`config.mk`:
```
export PLATFORM = asap7
export DESIGN_NAME = alu_muldiv_seq
export DESIGN_NICKNAME = d
export VERILOG_FILES = /design/src/rtl/alu_muldiv_seq_pkg.sv /design/src/rtl/alu_muldiv_seq_alu.sv /design/src/rtl/alu_muldiv_seq.sv
export SDC_FILE = /design/constraint.sdc
export NUM_CORES = 1
export LEC_CHECK = 0
export BUFFER_PORTS_ARGS = -buffer_cell BUFx2_ASAP7_75t_R
export CELL_PAD_IN_SITES_DETAIL_PLACEMENT = 0
export CELL_PAD_IN_SITES_GLOBAL_PLACEMENT = 1
export CORE_MARGIN = 1.2
export CORE_UTILIZATION = 46
export CORNER = BC
export DETAILED_ROUTE_END_ITERATION = 12
export GPL_ROUTABILITY_DRIVEN = 0
export GPL_TIMING_DRIVEN = 0
export PLACE_DENSITY_LB_ADDON = 0.3
export SLEW_MARGIN = 20
export SYNTH_ARGS = -nofsm -noshare
export SYNTH_HDL_FRONTEND = slang
export SYNTH_SLANG_ARGS = --single-unit
export TNS_END_PERCENT = 5
```
`constraint.sdc`:
```
# times in ps, capacitances in fF
create_clock -name clk -period 363 [get_ports clk]
set_input_delay 18.15 -clock clk [delete_from_list [all_inputs] [get_ports clk]]
set_output_delay 18.15 -clock clk [all_outputs]
set_load 2 [all_outputs]
```
`src/rtl/alu_muldiv_seq_pkg.sv`:
```
// Shared ALU op encodings, sequencer op codes and FSM state type for the MULTU/DIVU sequencer.
package alu_muldiv_seq_pkg;

    // ALU control is {select[2:0], c_in}
    localparam logic [3:0] AluPassA = 4'b0000;
    localparam logic [3:0] AluAdd   = 4'b0010;
    localparam logic [3:0] AluSub   = 4'b0101;

    // ALU function selects
    localparam logic [2:0] SelPassA = 3'b000;
    localparam logic [2:0] SelAdd   = 3'b001;
    localparam logic [2:0] SelSub   = 3'b010;
    localparam logic [2:0] SelAnd   = 3'b011;
    localparam logic [2:0] SelOr    = 3'b100;
    localparam logic [2:0] SelXor   = 3'b101;
    localparam logic [2:0] SelNor   = 3'b110;

    // Sequencer operation codes
    localparam logic MdMultu = 1'b0;
    localparam logic MdDivu  = 1'b1;

    typedef enum logic [1:0] {
        StIdle = 2'd0,
        StRun  = 2'd1,
        StHold = 2'd2
    } md_state_e;

    // Shift-add multiply adds the multiplicand only when the current multiplier bit is set
    function automatic logic [3:0] mul_step_op(input logic mq_lsb);
        return mq_lsb ? AluAdd : AluPassA;
    endfunction

endpackage

```
`src/rtl/alu_muldiv_seq_alu.sv`:
```
// Small combinational ALU; output carries one extra bit for carry / no-borrow.
module alu_muldiv_seq_alu
    import alu_muldiv_seq_pkg::*;
#(
    parameter int unsigned WIDTH = 8
) (
    input  logic [WIDTH-1:0] a_i,
    input  logic [WIDTH-1:0] b_i,
    input  logic [3:0]       op_i,
    output logic [WIDTH:0]   y_o
);

    logic [2:0]     sel;
    logic [WIDTH:0] a_ext;
    logic [WIDTH:0] b_ext;
    logic [WIDTH:0] b_inv_ext;
    logic [WIDTH:0] cin_ext;

    assign sel       = op_i[3:1];
    assign a_ext     = {1'b0, a_i};
    assign b_ext     = {1'b0, b_i};
    assign b_inv_ext = {1'b0, ~b_i};
    assign cin_ext   = {{WIDTH{1'b0}}, op_i[0]};

    // Function decode; SUB is a + ~b + c_in so y[WIDTH] is the no-borrow flag
    always_comb begin
        y_o = '0;
        case (sel)
            SelPassA: y_o = a_ext + cin_ext;
            SelAdd:   y_o = a_ext + b_ext + cin_ext;
            SelSub:   y_o = a_ext + b_inv_ext + cin_ext;
            SelAnd:   y_o = {1'b0, a_i & b_i};
            SelOr:    y_o = {1'b0, a_i | b_i};
            SelXor:   y_o = {1'b0, a_i ^ b_i};
            SelNor:   y_o = {1'b0, ~(a_i | b_i)};
            default:  y_o = b_ext;
        endcase
    end

endmodule

```
`src/rtl/alu_muldiv_seq.sv`:
```
// One-bit-per-cycle unsigned MULTU/DIVU sequencer returning MIPS HI/LO results.
module alu_muldiv_seq
    import alu_muldiv_seq_pkg::*;
#(
    parameter int unsigned WIDTH = 8
) (
    input  logic             clk,
    input  logic             reset,
    input  logic             in_valid,
    output logic             in_ready,
    input  logic             op,
    input  logic [WIDTH-1:0] opa,
    input  logic [WIDTH-1:0] opb,
    output logic             out_valid,
    input  logic             out_ready,
    output logic [WIDTH-1:0] result_hi,
    output logic [WIDTH-1:0] result_lo,
    output logic             div_by_zero
);

    localparam int unsigned CntW = $clog2(WIDTH + 1);
    localparam logic [CntW-1:0] CntLast = CntW'(WIDTH - 1);

    md_state_e        state_q, state_d;
    logic             op_q, op_d;
    logic [WIDTH-1:0] b_q, b_d;     // multiplicand or divisor
    logic [WIDTH-1:0] hi_q, hi_d;   // acc (MULTU) or remainder R (DIVU)
    logic [WIDTH-1:0] lo_q, lo_d;   // mq (MULTU) or quotient Q (DIVU)
    logic [CntW-1:0]  cnt_q, cnt_d;

    logic [WIDTH-1:0] alu_a;
    logic [3:0]       alu_op;
    logic [WIDTH:0]   alu_y;
    logic [WIDTH:0]   rs;
    logic             ge;

    // Partial remainder shifted left with the next dividend bit
    assign rs = {hi_q, lo_q[WIDTH-1]};

    alu_muldiv_seq_alu #(
        .WIDTH(WIDTH)
    ) u_alu (
        .a_i (alu_a),
        .b_i (b_q),
        .op_i(alu_op),
        .y_o (alu_y)
    );

    // ALU operand/op selection for the current step
    always_comb begin
        alu_a  = hi_q;
        alu_op = AluPassA;
        if (op_q == MdDivu) begin
            alu_a  = rs[WIDTH-1:0];
            alu_op = AluSub;
        end else begin
            alu_op = mul_step_op(lo_q[0]);
        end
    end

    // rs[WIDTH] set means the shifted remainder already exceeds any divisor
    assign ge = rs[WIDTH] | alu_y[WIDTH];

    // Next-state and handshake outputs
    always_comb begin
        state_d     = state_q;
        op_d        = op_q;
        b_d         = b_q;
        hi_d        = hi_q;
        lo_d        = lo_q;
        cnt_d       = cnt_q;
        in_ready    = 1'b0;
        out_valid   = 1'b0;
        div_by_zero = 1'b0;

        unique case (state_q)
            StIdle: begin
                in_ready = 1'b1;
                if (in_valid) begin
                    state_d = StRun;
                    op_d    = op;
                    b_d     = opb;
                    hi_d    = '0;
                    lo_d    = opa;
                    cnt_d   = '0;
                end
            end
            StRun: begin
                cnt_d = cnt_q + CntW'(1);
                if (op_q == MdDivu) begin
                    hi_d = ge ? alu_y[WIDTH-1:0] : rs[WIDTH-1:0];
                    lo_d = {lo_q[WIDTH-2:0], ge};
                end else begin
                    // Carry-out lands in acc MSB, the ALU LSB shifts into mq
                    hi_d = alu_y[WIDTH:1];
                    lo_d = {alu_y[0], lo_q[WIDTH-1:1]};
                end
                if (cnt_q == CntLast) begin
                    state_d = StHold;
                end
            end
            StHold: begin
                out_valid   = 1'b1;
                div_by_zero = (op_q == MdDivu) && (b_q == '0);
                if (out_ready) begin
                    state_d = StIdle;
                end
            end
            default: state_d = StIdle;
        endcase
    end

    assign result_hi = hi_q;
    assign result_lo = lo_q;

    // State register with synchronous reset
    always_ff @(posedge clk) begin
        if (reset) begin
            state_q <= StIdle;
            op_q    <= MdMultu;
            b_q     <= '0;
            hi_q    <= '0;
            lo_q    <= '0;
            cnt_q   <= '0;
        end else begin
            state_q <= state_d;
            op_q    <= op_d;
            b_q     <= b_d;
            hi_q    <= hi_d;
            lo_q    <= lo_d;
            cnt_q   <= cnt_d;
        end
    end

endmodule

```
==> results of run 1 <==
==> critical path, cell delays in order, from the launching register on <==
cell      delay, ps
DFFHQNx1         42
BUFx6f           17
INVx3            11
OA21x2           17
OR3x1            25
AND2x2           17
AO21x1           14
INVx1             9
FAx1             26
OAI22x1          20
OA222x2          30
OA31x2           24
OA21x2           29
AO221x1          25
AND2x2           15
OA21x2           14
==> logic make-up after synthesis <==
group                    after synthesis
AO/OA/AOI/OAI                        135
flip-flops                            31
buffers and inverters                 63
XOR/XNOR                              17
AND/OR/NAND/NOR                       81
adder cells (fa/ha/maj)               11
==> power by group through the flow <==
stage                     sequential (uW)  clock, uW  combinational (uW)
final                                 158        119                 281
after floorplan                       162          0                 237
after global routing                  159        124                 293
after global placement                163          0                 272
after detailed placement              163          0                 273
after CTS                             158        119                 280
==> how the worst max path moves through the flow <==
| stage | from | to | slack [ps] |
|---|---|---|---|
| global placement | op_q$_SDFFE_PP0P_ | result_hi[4]$_SDFFE_PP0P_ | -2 |
| detailed placement | op_q$_SDFFE_PP0P_ | result_hi[4]$_SDFFE_PP0P_ | -3 |
| CTS | op_q$_SDFFE_PP0P_ | result_hi[4]$_SDFFE_PP0P_ | 5 |
| global route | op_q$_SDFFE_PP0P_ | result_hi[4]$_SDFFE_PP0P_ | 2 |
| floorplan | result_hi[1]$_SDFFE_PP0P_ | result_hi[4]$_SDFFE_PP0P_ | 21 |
| finish | op_q$_SDFFE_PP0P_ | result_hi[4]$_SDFFE_PP0P_ | 13 |
==> cell type report <==
cell class,instances,share of cell area
Buffer,22,0.0364
Clock buffer,8,0.0221
Inverter,40,0.0382
Multi-Input combinational cell,244,0.584
Sequential cell,31,0.193
Tap cell,66,0.0410
Timing Repair Buffer,54,0.0855
==> metal layers <==
metal / wire length [um] / share of wire / GRT usage
M3: 452 / 0.47 / 0.167
M5: 28 / 0.029 / 0.0193
M2: 388 / 0.40 / 0.198
M7: 0 / 0 / 0
M6: 0 / 0 / 0
M4: 90 / 0.094 / 0.0228
==> what timing repair did <==
action / 4_1_cts / 5_1_grt
cloned: 0 / 0
setup buffers: 3 / 2
hold buffers: 11 / 0
setup endpoints to repair: 2 / 5
pin swaps: 3 / 3
endpoints found under the hold margin: 13 / 0
==> placed cells by master, fill, tap and decap left out, types with 2 or more instances in the layout <==
cell,instances
BUFx2,73
OA21x2,20
NAND2x1,19
AO32x1,2
OR3x1,13
XNOR2x2,14
AOI211x1,4
AO22x1,2
OAI22x1,4
AO21x1,39
FAx1,3
BUFx4f,2
OA211x2,32
AO221x1,10
AND4x1,2
OR2x2,2
DFFHQNx1,31
AOI21x1,6
OA31x2,3
MAJx2,8
AND3x1,7
NOR2x1,11
BUFx3,7
AND5x1,2
AND2x2,19
INVx1,38
OR4x1,3
OA22x2,4
XOR2x2,3
OAI21x1,6
==> stage by stage <==
step	util	hold slack [ps]	setup slack [ps]	cell area, um^2	instances
2_1_floorplan	-	29.2	20.8	40.0	338
3_3_place_gp	0.544	36.9	-1.66	44.7	442
3_5_place_dp	0.544	36.9	-3.17	44.7	442
4_1_cts	0.569	3.11	4.71	46.8	464
5_1_grt	0.570	1.33	1.79	46.9	465
6_report	0.570	3.83	12.8	46.9	465
==> registers in the layout, summed over array words and instances, names as in the netlist <==
| signal | flops |
|---|---|
| b_q | 8 |
| cnt_q | 4 |
| op_q | 1 |
| result_hi | 8 |
| result_lo | 8 |
| state_q | 2 |
==> results.toml, run 1 <==
[critical_path]
cp-end-kind = "register"
r2r_start = "op_q$_SDFFE_PP0P_"
critPathKind = "register to register"
crit_required_ps = 394
path_max_fanout = 10
r2r_cells = 15
startpoint_type = "register"
timing.rr.end = "result_hi[4]$_SDFFE_PP0P_"
cp_data_arrival_time_ps = 381
worst-r2r-setup-slack_ps = 13

[timing]
post-route-period-util = 0.965
rsz0062_at_grt = "false"
setup_viol = 0
tns_ps = 0
period_minus_slack_ps = 350
tightest_slew_ps = 62.0
final_hold_viol_count = 0
slew_headroom = 0.806
fmaxAchievable_mhz = 2860
slew_viol_final = 0
fin_worst_skew_ps = 3.59

[power_and_ir_drop]
intPower_uw = 357
pwr-share-comb = 0.504
vdd_drop_max_mv = 2.55
clkPwrFrac = 0.212
p_seq_frac = 0.283
power.switching_uw = 201
p_per_area_nw_per_um2 = 11900
totalPowerFinal_uw = 558
p_leak_uw = 0.0305
switching_share = 0.360

[yosys]
synthXorXnorAreaFrac = 0.0681
yosysTopAreaCell = "DFFHQNx1"
netlist_area_um2 = 40.0
synth_most_common_cell = "AO21x1"
netlist_instances = 338
synth-adder-area-share = 0.0415
yosysWarnings = 1
synth_compound_area_frac = 0.389
synth_top_area_share = 0.226
ys_ff_latch = 31
synthTopCellsByCount = "AO21x1 (39), INVx1 (38), OA211x2 (32)"
synth_comb_area_leader = "compound AO/OA/AOI/OAI gates"
synth_ff_type = "DFFHQNx1"
syn_avg_cell_area_um2 = 0.118
syn-num-nets = 362
yosysSeqAreaShare = 0.226
ys_types = 38
yosys.area_share.simple = 0.185
ys_top_cells_by_area = "DFFHQNx1 (23%), OA211x2 (9.3%), AO21x1 (8.5%)"
async_flop_share = 0

[hold_path]
worstHoldStart = "reset"
hp-class = "input pin to register"
hold_path_end = "cnt_q[2]$_SDFFE_PP0P_"
min_path_cells = 3

[outcome]
status = "finished, final reports clean"

[grt]
grt_pass1_wl_um = 1480
overflow = 0
grt_pass1_vias = 3112
grt_usage = 0.0841
grt_max_degree = 11

[cells_and_area]
nFillCells = 499
drive_gt1_frac = 0.486
register_area_um2 = 9.04
nets = 422
syn2layout_area_growth_pct = 17.2
n_antenna_cell = 0
multi_input_area_um2 = 27.4

[clock_tree]
cts_resized = 0
cts_root_buf = "BUFx2"
cts_buffers = 5
cts_tree = "built"
clockBufferDepth = 2
clk-insertion-delay-late_ps = 39
cts.sinks = 31
htreeDepth = 2
clkSlewWorstSetupHoldPaths_ps = 25

[run]
cap_violations = 0

[placed_design]
port_buffers = 38
hpwlAfterDp_um = 730

[die]
core_um2 = 82.3
io-pin-count = 40
fp.dieW_um = 11.7
fp.dieArea_um2 = 138
die_h_um = 11.7
start_util = 0.486
num_rows = 33

[route]
drc = 0
postRouteAntennaNets = 0
via_per_inst = 7.30
drt_pre_antenna_iters = 4
vias = 3394
wl_per_cell_um = 2.06
drtIter0Drc = 108
routed_wl_um = 960
Power figures use the tool's default switching activity.
==> run 2: changes to the inputs <==
Settings changed: REMOVE_ABC_BUFFERS set to 1.
==> run 2 against run 1 <==
Against the previous run:
- register-to-register slack lost 7 ps
- first-iteration DRC count shrank 23%
- routed wire length shrank 1.7%
- clock power shrank 24%
- non-clock buffer count shrank 4
- sequential share of layout area shrank 0.19 points
- flip-flop and latch count is the same
- worst setup slack lost 6.6 ps
- die area is the same
- power shrank 1.8%
==> results.toml, run 2 (same netlist as run 1, synthesis figures left out) <==
[outcome]
status = "finished, final reports clean"

[run]
cap_violations = 0

[critical_path]
path_max_fanout = 5
cp-end-kind = "register"
cp_data_arrival_time_ps = 386
cp_slowest_cell = "DFFHQNx2"
startpoint_type = "register"
cp_slowest_stage_delay_ps = 51
critPathKind = "register to register"
path_cells = "BUFx16f, BUFx12f, INVx8, AOI21x1, OR3x1, AND2x2, AO21x1, INVx2, FAx1, AOI21x1, OA222x2, OA31x2, OA21x2, AO221x1, AND2x2, OA21x2"
crit_required_ps = 393

[cells_and_area]
syn2layout_area_growth_pct = 18.6
final_cell_mix = "BUFx2 (54), AO21x1 (38), INVx1 (37), OA211x2 (32), DFFHQNx1 (30)"
final_common_cell = "BUFx2"
drive_gt1_frac = 0.489
register_area_um2 = 9.05
nFillCells = 462
multi_input_area_um2 = 27.6
n_antenna_cell = 0
nets = 419

[die]
core_um2 = 82.3
fp.dieW_um = 11.7
die_h_um = 11.7
start_util = 0.486
num_rows = 33
fp.dieArea_um2 = 138
io-pin-count = 40

[placed_design]
dp_slack_ps = -60.2
port_buffers = 39
hpwlAfterDp_um = 672

[grt]
grt_pass1_wl_um = 1480
grt_pass1_vias = 3158
grt_max_degree = 27
overflow = 0
grt_usage = 0.0827

[timing]
post-route-period-util = 0.983
rsz0062_at_grt = "true"
tightest_slew_ps = 114
fmaxAchievable_mhz = 2800
period_minus_slack_ps = 357
fin_worst_skew_ps = 3.75
slew_headroom = 0.644
final_hold_viol_count = 0
slew_viol_final = 0
setup_viol = 0
setup_ws_ps = 6.20
holdWs_ps = 3.86

[route]
drc = 0
vias = 3405
wl_per_cell_um = 2.05
routed_wl_um = 944
via_per_inst = 7.39
drtIter0Drc = 83
drt_pre_antenna_iters = 4
postRouteAntennaNets = 0

[clock_tree]
clockBufferDepth = 2
clkSlewWorstSetupHoldPaths_ps = 22
htreeDepth = 2
clk-insertion-delay-late_ps = 38
cts_buffers = 5
cts.sinks = 31
cts_tree = "built"
cts_root_buf = "BUFx2"

[hold_path]
hp-class = "input pin to register"

[power_and_ir_drop]
vdd_drop_max_mv = 2.94
p_leak_uw = 0.0319
p_per_area_nw_per_um2 = 11500
[run 2: worst paths after layout]
path	startpoint	to	slack, ps	cells after the start
max	op_q$_SDFFE_PP0P_	result_hi[4]$_SDFFE_PP0P_	6	16
min	out_ready	state_q[1]$_SDFFE_PP0P_	4	3
min reg2reg	cnt_q[2]$_SDFFE_PP0P_	cnt_q[2]$_SDFFE_PP0P_	41	1
max reg2reg	op_q$_SDFFE_PP0P_	result_hi[4]$_SDFFE_PP0P_	6	16
[run 2: critical path: cells and delay by family, from the launching register on]
family / cells / cell delay (ps)
flip-flops: 1 / 51
AO/OA/AOI/OAI: 8 / 164
buffers and inverters: 4 / 46
adder cells (fa/ha/maj): 1 / 23
AND/OR/NAND/NOR: 3 / 58
[run 2: layout make-up]
type                       count  share of cell area
tap                           66              0.0406
multi-input combinational    245               0.581
sequential                    31               0.191
inverter                      40              0.0396
clock buffer                   7              0.0151
timing repair buffer          72               0.133
[run 2: metrics by stage]
step | instance area, um^2 | setup TNS [ps] | utilization | instances | total power, uW
4_1_cts | 46.6 | 0 | 0.566 | 453 | 538
3_3_place_gp | 43.0 | -1219 | 0.523 | 420 | 425
3_5_place_dp | 43.5 | -458 | 0.529 | 423 | 429
6_report | 47.5 | 0 | 0.577 | 461 | 548
5_1_grt | 47.5 | -8.11 | 0.577 | 461 | 564
2_1_floorplan | 38.2 | -747 | - | 315 | 388
[run 2: report_power, final]
group	switching (uW)	internal, uW	total (uW)
Combinational	131	157	289
Sequential	22.4	147	169
Clock	46.8	43.7	90.5
[run 2: repair_timing]
item / in CTS / in global routing
cloned: 1 / 0
hold endpoints to repair: 12 / 1
setup buffers: 13 / 7
gates resized for setup: 10 / 4
pin swaps: 7 / 9
setup endpoints to repair: 9 / 8
hold buffers: 9 / 1
[run 2: layer usage]
metal,vias to the layer above,wire length (um),share of wire,track usage
M1,1322,-,-,-
M2,1863,384,0.41,0.193
M3,192,462,0.49,0.168
M4,28,71,0.075,0.0193
M5,0,25,0.026,0.0181
M6,0,0,0,0
M7,-,0,0,0
==> run 3: changes to the inputs <==
Settings changed: ABC_AREA set to 1.
==> run 3 against run 2 <==
Against the previous run:
- utilization down 5.3 points
- die area is 16% higher
- via count up 8.8%
- power decreased by 14%
- sequential power is 5% lower
- register-to-register slack better by 7 ps
- non-clock buffer count fell by 29
- critical path type unchanged
- critical endpoint is now result_hi[0]$_SDFFE_PP0P_
==> results.toml, run 3 <==
[outcome]
status = "finished, final reports clean"

[yosys]
yosysSeqAreaShare = 0.188
netlist_area_um2 = 48.1
synth_ff_type = "DFFHQNx1"
ys_ff_latch = 31
ys_top_cells_by_area = "DFFHQNx1 (19%), NAND2x1 (12%), OAI21x1 (12%)"
synth-adder-area-share = 0.0209
yosysTopAreaCell = "DFFHQNx1"
synthTopCellsByCount = "NAND2x1 (66), INVx1 (58), OAI21x1 (48)"
synth_most_common_cell = "NAND2x1"
netlist_instances = 434
synthXorXnorAreaFrac = 0.0267
syn_avg_cell_area_um2 = 0.111
yosys.area_share.simple = 0.324
ys_types = 31
synth_compound_area_frac = 0.346
synth_comb_area_leader = "compound AO/OA/AOI/OAI gates"
synth_top_area_share = 0.188
async_flop_share = 0
yosysWarnings = 1

[clock_tree]
clockBufferDepth = 2
cts.sinks = 31
cts_root_buf = "BUFx2"
clkSlewWorstSetupHoldPaths_ps = 24
cts_buffers = 5
cts_tree = "built"
htreeDepth = 2
clk-insertion-delay-late_ps = 39

[grt]
overflow = 0
grt_usage = 0.0817
grt_pass1_vias = 3432
grt_pass1_wl_um = 1700
grt_max_degree = 30

[critical_path]
startpoint = "op_q$_SDFFE_PP0P_"
cp_slowest_stage_delay_ps = 59
startpoint_type = "register"
crit_required_ps = 391
r2r_start = "op_q$_SDFFE_PP0P_"
cp_data_arrival_time_ps = 377
cp_slowest_cell = "DFFHQNx3"
cp-end-kind = "register"
path_cells = "BUFx3, NAND2x1, AOI21x1, INVx1, OAI21x1, FAx1, INVx1, AOI21x1, OAI21x1, OAI21x1, AOI21x1, NAND2x2, NAND2x2, AOI21x1, OAI21x1, AOI21x1"
critical-path-top-delay-family = "compound AO/OA/AOI/OAI gates"
path_max_fanout = 8
critPathKind = "register to register"
cp_num_buf_inv = 3
crit_top_cell = "AOI21x1"

[cells_and_area]
nets = 491
n_antenna_cell = 0
drive_gt1_frac = 0.291
final_cell_mix = "NAND2x1 (66), INVx1 (58), OAI21x1 (48), AOI21x1 (45), BUFx2 (45)"
syn2layout_area_growth_pct = 10.4
final_common_cell = "NAND2x1"

[route]
dr_wl_m4_um = 80
via_per_inst = 6.84
vias = 3706
drtIter0Drc = 45
drc = 0
postRouteAntennaNets = 0
drt_pre_antenna_iters = 3
wl_m2_um = 443
wl_per_cell_um = 1.93
wl_m3_um = 500
routed_wl_um = 1050

[timing]
slew_headroom = 0.453
tightest_slew_ps = 175
post-route-period-util = 0.963
holdWs_ps = 3.67
slew_viol_final = 0
fmaxAchievable_mhz = 2860
fin_worst_skew_ps = 2.95
period_minus_slack_ps = 350
final_hold_viol_count = 0
setup_viol = 0
rsz0062_at_grt = "true"

[power_and_ir_drop]
p_leak_uw = 0.0353
totalPowerFinal_uw = 469
vdd_drop_max_mv = 2.72
p_per_area_nw_per_um2 = 8840

[placed_design]
hpwlAfterDp_um = 814
port_buffers = 39

[hold_path]
worstHoldStart = "opa[0]"
hp-class = "input pin to register"

[die]
core_um2 = 101
fp.dieW_um = 12.6
start_util = 0.474
fp.dieArea_um2 = 159
io-pin-count = 40
die_h_um = 12.6
num_rows = 37

[run]
cap_violations = 0
==> run 3: cell count changes after synthesis, moves of 16 or more <==
cell     before  now
INVx1        38   58
NOR2x1       11   35
OA211x2      32   16
AOI21x1       6   45
OAI21x1       6   48
AO21x1       39   19
NAND2x1      19   66
==> run 3: repair_timing <==
| action | in CTS | in global routing |
|---|---|---|
| resized for setup | 5 | 2 |
| setup buffers | 3 | 0 |
| hold buffers | 1 | 0 |
| endpoints found under the hold margin | 5 | 0 |
| setup endpoints to repair | 11 | 1 |
==> run 3: cells by family (layout without fill, tap and decap cells) <==
group                      count (synthesis)  count (layout)
buffers and inverters                     82             116
adders and majority gates                  6               6
and+or+nand+nor                          157             157
DFF                                       31              31
AOI/OAI and AO/OA                        150             150
xor gates and xnor gates                   8               8
==> run 3: stage by stage <==
stage	setup slack [ps]	util	setup TNS [ps]	instances	cell area [um^2]
floorplan	-96.9	-	-854	417	46.5
global placement	-163	0.508	-1445	530	51.5
detailed placement	-163	0.508	-1441	530	51.5
CTS	12.6	0.523	0	542	53.0
global route	-1.12	0.524	-1.12	542	53.1
finish	13.3	0.524	0	542	53.1
==> run 3: area by class of cell <==
class | instances | area [um^2]
repair buffers | 43 | 3.24
multi-input cells | 321 | 34.6
well taps | 74 | 2.16
clock buffers | 8 | 1.04
flip-flops and latches | 31 | 9.07
inverters | 65 | 3.00
fillers | 594 | 48.3
==> run 3: layer usage <==
metal  vias to the layer above  GRT usage  share of wire
M5                           2     0.0192          0.020
M7                           -          0              0
M3                         143      0.159           0.48
M6                           0          0              0
M1                        1490          -              -
M4                          22     0.0206          0.076
M2                        2049      0.197           0.42
==> run 3: worst register-to-register path: cells and delay by family (launching register included) <==
family | cells | stage delay, ps
adders and majority gates | 1 | 34
AOI/OAI and AO/OA | 9 | 120
and+or+nand+nor | 3 | 71
buffers and inverters | 3 | 54
DFF | 1 | 59
==> run 3: worst paths after layout <==
check | to | slack [ps] | depth (start not counted)
worst max register to register | result_hi[0]$_SDFFE_PP0P_ | 13 | 16
worst min register to register | result_lo[7]$_SDFFE_PP0P_ | 55 | 2
worst max-delay path | result_hi[0]$_SDFFE_PP0P_ | 13 | 16
worst min-delay path | result_lo[0]$_SDFFE_PP0P_ | 4 | 4
==> run 3: power by group <==
part	leakage (uW)	internal [uW]	switching [uW]	total, uW
logic	0.0293	76.0	116	192
clock network	0.000848	68.1	49.2	117
registers	0.00511	143	16.6	160
total	0.0353	288	182	469
